File: src/rtl/cmplx_pkg.sv
// Shared sizing helpers for the pipelined complex multiplier.
package cmplx_pkg;

  // Full-precision width: signed product plus one bit for the conjugate and one for the add.
  function automatic int prod_w(input int a_w, input int b_w);
    return a_w + b_w + 2;
  endfunction

  function automatic longint sat_max(input int out_w);
    return (longint'(1) <<< (out_w - 1)) - 1;
  endfunction

  function automatic longint sat_min(input int out_w);
    return -(longint'(1) <<< (out_w - 1));
  endfunction

endpackage

File: src/rtl/round_sat.sv
// Combinational round-half-up / truncate, arithmetic shift and saturate to OUT_W.
module round_sat
  import cmplx_pkg::*;
#(
  parameter int IN_W  = 34,
  parameter int SHIFT = 15,
  parameter int ROUND = 1,
  parameter int OUT_W = 16
) (
  input  logic signed [IN_W-1:0]  x,
  output logic signed [OUT_W-1:0] y,
  output logic                    ovf
);

  localparam int SH_M1 = (SHIFT > 0) ? SHIFT - 1 : 0;
  localparam logic signed [IN_W:0] RND =
    (ROUND != 0 && SHIFT > 0) ? ((IN_W + 1)'(1) <<< SH_M1) : '0;
  localparam logic signed [IN_W:0]    T_MAX = (IN_W + 1)'(sat_max(OUT_W));
  localparam logic signed [IN_W:0]    T_MIN = (IN_W + 1)'(sat_min(OUT_W));
  localparam logic signed [OUT_W-1:0] Y_MAX = OUT_W'(sat_max(OUT_W));
  localparam logic signed [OUT_W-1:0] Y_MIN = OUT_W'(sat_min(OUT_W));

  logic signed [IN_W:0] t;

  // NOTE: every output of a combinational block gets a default first so no path leaves it unassigned (no latch).
  always_comb begin
    t   = ($signed({x[IN_W-1], x}) + RND) >>> SHIFT;
    y   = t[OUT_W-1:0];
    ovf = 1'b0;
    if (t > T_MAX) begin
      y   = Y_MAX;
      ovf = 1'b1;
    end else if (t < T_MIN) begin
      y   = Y_MIN;
      ovf = 1'b1;
    end
  end

endmodule

File: src/rtl/cmplx_mult_pipe.sv
// Three-stage signed complex multiplier a*b (optionally conj(a)*b) with scaling,
// saturation, overflow flags and a valid/ready handshake with a global stall.
module cmplx_mult_pipe
  import cmplx_pkg::*;
#(
  parameter int A_W   = 16,
  parameter int B_W   = 16,
  parameter int OUT_W = 16,
  parameter int SHIFT = 15,
  parameter int ROUND = 1
) (
  input  logic                    clk,
  input  logic                    rst,
  input  logic                    i_valid,
  output logic                    i_ready,
  input  logic                    i_conj,
  input  logic signed [A_W-1:0]   i_data_ra,
  input  logic signed [A_W-1:0]   i_data_ca,
  input  logic signed [B_W-1:0]   i_data_rb,
  input  logic signed [B_W-1:0]   i_data_cb,
  output logic                    o_valid,
  input  logic                    o_ready,
  output logic signed [OUT_W-1:0] o_data_r,
  output logic signed [OUT_W-1:0] o_data_c,
  output logic                    o_ovf,
  input  logic                    i_clr_ovf,
  output logic                    o_ovf_sticky
);

  localparam int P = prod_w(A_W, B_W);

  logic en;
  logic v1, v2;

  logic signed [A_W-1:0] s1_ra;
  logic signed [A_W:0]   s1_ca;
  logic signed [B_W-1:0] s1_rb, s1_cb;
  logic signed [A_W:0]   ca_ext, ca_eff;

  logic signed [P-1:0] ra_x, ca_x, rb_x, cb_x;
  logic signed [P-1:0] pp_rr, pp_cc, pp_rc, pp_cr;
  logic signed [P-1:0] re_full, im_full;

  logic signed [OUT_W-1:0] re_y, im_y;
  logic                    re_ovf, im_ovf;

  // The output register being free (empty or draining) lets the whole pipe advance.
  assign en      = ~o_valid | o_ready;
  assign i_ready = en;

  // Extra bit keeps -(-2^(A_W-1)) exact when conjugating.
  assign ca_ext = (A_W + 1)'(i_data_ca);
  assign ca_eff = i_conj ? -ca_ext : ca_ext;

  assign ra_x = P'(s1_ra);
  assign ca_x = P'(s1_ca);
  assign rb_x = P'(s1_rb);
  assign cb_x = P'(s1_cb);

  assign re_full = pp_rr - pp_cc;
  assign im_full = pp_rc + pp_cr;

  round_sat #(.IN_W(P), .SHIFT(SHIFT), .ROUND(ROUND), .OUT_W(OUT_W)) u_rs_re (
    .x   (re_full),
    .y   (re_y),
    .ovf (re_ovf)
  );

  round_sat #(.IN_W(P), .SHIFT(SHIFT), .ROUND(ROUND), .OUT_W(OUT_W)) u_rs_im (
    .x   (im_full),
    .y   (im_y),
    .ovf (im_ovf)
  );

  // NOTE: sequential state uses non-blocking assignments so every stage samples pre-edge values.
  always_ff @(posedge clk or posedge rst) begin
    if (rst) begin
      v1       <= 1'b0;
      v2       <= 1'b0;
      o_valid  <= 1'b0;
      s1_ra    <= '0;
      s1_ca    <= '0;
      s1_rb    <= '0;
      s1_cb    <= '0;
      pp_rr    <= '0;
      pp_cc    <= '0;
      pp_rc    <= '0;
      pp_cr    <= '0;
      o_data_r <= '0;
      o_data_c <= '0;
      o_ovf    <= 1'b0;
    end else if (en) begin
      v1      <= i_valid;
      v2      <= v1;
      o_valid <= v2;
      // Data registers only load behind a valid sample; bubbles leave them untouched.
      if (i_valid) begin
        s1_ra <= i_data_ra;
        s1_ca <= ca_eff;
        s1_rb <= i_data_rb;
        s1_cb <= i_data_cb;
      end
      if (v1) begin
        pp_rr <= ra_x * rb_x;
        pp_cc <= ca_x * cb_x;
        pp_rc <= ra_x * cb_x;
        pp_cr <= ca_x * rb_x;
      end
      if (v2) begin
        o_data_r <= re_y;
        o_data_c <= im_y;
        o_ovf    <= re_ovf | im_ovf;
      end
    end
  end

  // Set has priority over clear so an overflow in the clearing cycle is not lost.
  always_ff @(posedge clk or posedge rst) begin
    if (rst) begin
      o_ovf_sticky <= 1'b0;
    end else if (o_valid && o_ready && o_ovf) begin
      o_ovf_sticky <= 1'b1;
    end else if (i_clr_ovf) begin
      o_ovf_sticky <= 1'b0;
    end
  end

endmodule

File: config.mk
export PLATFORM = asap7
export DESIGN_NAME = cmplx_mult_pipe
export DESIGN_NICKNAME = d
export VERILOG_FILES = /design/src/rtl/cmplx_pkg.sv /design/src/rtl/round_sat.sv /design/src/rtl/cmplx_mult_pipe.sv
export SDC_FILE = /design/constraint.sdc
export NUM_CORES = 2
export LEC_CHECK = 0
export BUFFER_PORTS_ARGS = -buffer_cell BUFx2_ASAP7_75t_R
export CAP_MARGIN = 40
export CORE_MARGIN = 1
export CORE_UTILIZATION = 45
export CORNER = TC
export CTS_CLUSTER_SIZE = 40
export DETAILED_ROUTE_END_ITERATION = 6
export PLACE_DENSITY = 0.71
export SETUP_SLACK_MARGIN = 10.0
export SLEW_MARGIN = 20
export SYNTH_ARGS = -nofsm -noshare
export SYNTH_HDL_FRONTEND = slang
export SYNTH_HIERARCHICAL = 1
export SYNTH_MINIMUM_KEEP_SIZE = 0
export SYNTH_SLANG_ARGS = --single-unit
File: constraint.sdc
# times in ps, capacitances in fF
create_clock -name clk -period 3160 [get_ports clk]
set_input_delay 316 -clock clk [delete_from_list [all_inputs] [get_ports clk]]
set_output_delay 316 -clock clk [all_outputs]
set_load 3 [all_outputs]
==> run_results.csv <==
group,metric,value,unit
run_status,status,"finished clean",
clock_tree,cts_resized,0,
placed_design,gp_congestion,0.607,
grt,grt_max_degree,95,
floorplanning,num_rows,154,
routing,dr.pass1.iters,6,
floorplanning,ios,106,
routing,wl,17200,um
clock_tree,htree_levels,1,
layout,drive_above_1_share,28.4,%
sta,slew_viol_final,0,
setup_path,cp_data_required_time,3232,ps
clock_tree,cts_tree,"done",
sta,hold_viol,0,
clock_tree,clockBufferDepth,3,
routing,antenna_left,0,
grt,grt_pass1_wl,27300,um
grt,grt_util_all_layers,11.1,%
layout,final_cell_mix,"INVx1, NOR2x1, FAx1",
synth,netlist_area,782,um^2
layout,final_net_count,7995,
hold_path,hp-class,"flip-flop to flip-flop",
floorplanning,die_y,43.7,um
routing,wl_m3,8800,um
sta,fin_crit,1168,ps
clock_tree,insertion_delay,99,ps
clock_tree,cts_sinks,232,
sta,fin_skew,13.9,ps
routing,wl_m2,5730,um
setup_path,endpoint_kind,"flip-flop",
job,cap_viol_max_count,0,
setup_path,critical_path_class,"flip-flop to flip-flop",
layout,syn_to_final_growth,2.50,%
sta,maxSlewHeadroom,16.3,%
setup_path,crit_fanout,31,
synth,postSynthCellCount,6879,
setup_path,worst-endpoint-arrival,1240,ps
sta,fin_crit_sh,37.0,%
layout,n_antenna_cell,0,
grt,first_global_vias,50400,
routing,viasPerCell,7.15,
sta,max_freq,0.856,GHz
synth,yosys_warnings,34,
routing,first_iter_violations,1184,
placed_design,dp_hpwl,13600,um
setup_path,r2r_cells,25,
routing,wl_m4,2250,um
sta,rsz0062_at_grt,"false",
layout,final_common_cell,"INVx1",
routing,drc,0,
clock_tree,cts_buffers,19,
synth,syn_avg_cell_area,0.114,um^2
routing,vias,52700,
clock_tree,cts_hold_buf,0,
sta,tns,0,ps
clock_tree,clockRootBuffer,"BUFx8",
floorplanning,core,1730,um^2
layout,final_util,46.3,%
routing,wl_per_cell,2.33,um
sta,tightestPinTransition,268,ps
grt,grt.overflow.total,0,
floorplanning,start_util,45.1,%
clock_tree,cts_setup_buffers,0,
clock_tree,clk_pin_slew_worst_paths,16,ps
floorplanning,fp.dieW,43.7,um
hold_path,min_path_cells,1,
floorplanning,die_area,1910,um^2
sta,setup_violations,0,
placed_design,port_buffers,105,
setup_path,critPathLaunchType,"flip-flop",
## critical path, cell delays in order, from the launching register on
cell         delay [ps]
DFFASRHQNx1         113
BUFx3                85
NOR2x1               39
FAx1                151
XOR2x2               60
AND3x1               37
FAx1                 95
INVx1                46
OR3x1                24
AO211x2              31
AND5x1               49
OA22x2               29
AO22x1               29
FAx1                 28
MAJx2                41
OAI21x1              17
AO221x1              32
AND3x1               34
OA21x2               27
AO211x2              24
AO222x2              26
NAND2x1              14
OA21x2               26
AO221x1              32
XNOR2x2              29
AO21x1               18
## layout make-up
| type | count | area, um^2 |
|---|---|---|
| fill | 8644 | 930 |
| multi-input combinational | 4639 | 594 |
| sequential | 232 | 87.9 |
| inverter | 1647 | 72.1 |
| timing repair buffer | 193 | 16.9 |
| tap | 386 | 11.3 |
| tie | 232 | 10.1 |
| clock buffer | 21 | 6.01 |
| clock inverter | 13 | 2.23 |
## sequential cells by signal, summed over array words and instances, names as in the netlist, 16 cells and up
signal / cells
o_data_c: 16
o_data_r: 16
pp_cc: 33
pp_cr: 33
pp_rc: 32
pp_rr: 32
s1_ca: 17
s1_cb: 16
s1_ra: 16
s1_rb: 16
## path summary, 6_finish.rpt
kind | from | endpoint | slack (ps)
max | s1_cb[1]$_DFFE_PP0P_ | pp_cc[32]$_DFFE_PP0P_ | 1992
min | pp_cr[2]$_DFFE_PP0P_ | pp_cr[2]$_DFFE_PP0P_ | 57
max reg2reg | s1_cb[1]$_DFFE_PP0P_ | pp_cc[32]$_DFFE_PP0P_ | 1992
min reg2reg | pp_cr[2]$_DFFE_PP0P_ | pp_cr[2]$_DFFE_PP0P_ | 57
max in group asynchronous | rst | s1_rb[14]$_DFFE_PP0P_ | 2541
min in group asynchronous | rst | o_data_c[2]$_DFFE_PP0P_ | 240
## routing by layer
layer	vias to the layer above	GRT usage, %
M7	-	0
M6	0	0
M5	2	1.57
M4	190	2.38
M3	3633	23.3
M2	30700	26.6
M1	18100	-
## stage by stage
step	instance area, um^2	hold WS [ps]	setup slack, ps	cells
after floorplan	792	54.8	2102	7110
after global placement	791	56.5	2027	7321
after detailed placement	792	57.4	2014	7325
after CTS	800	56.9	2006	7359
after global routing	801	58.1	1966	7363
final	801	56.9	1992	7363
Power is not shown: default switching activity piles up to over one toggle a cycle in this logic, so the estimate is an artifact.
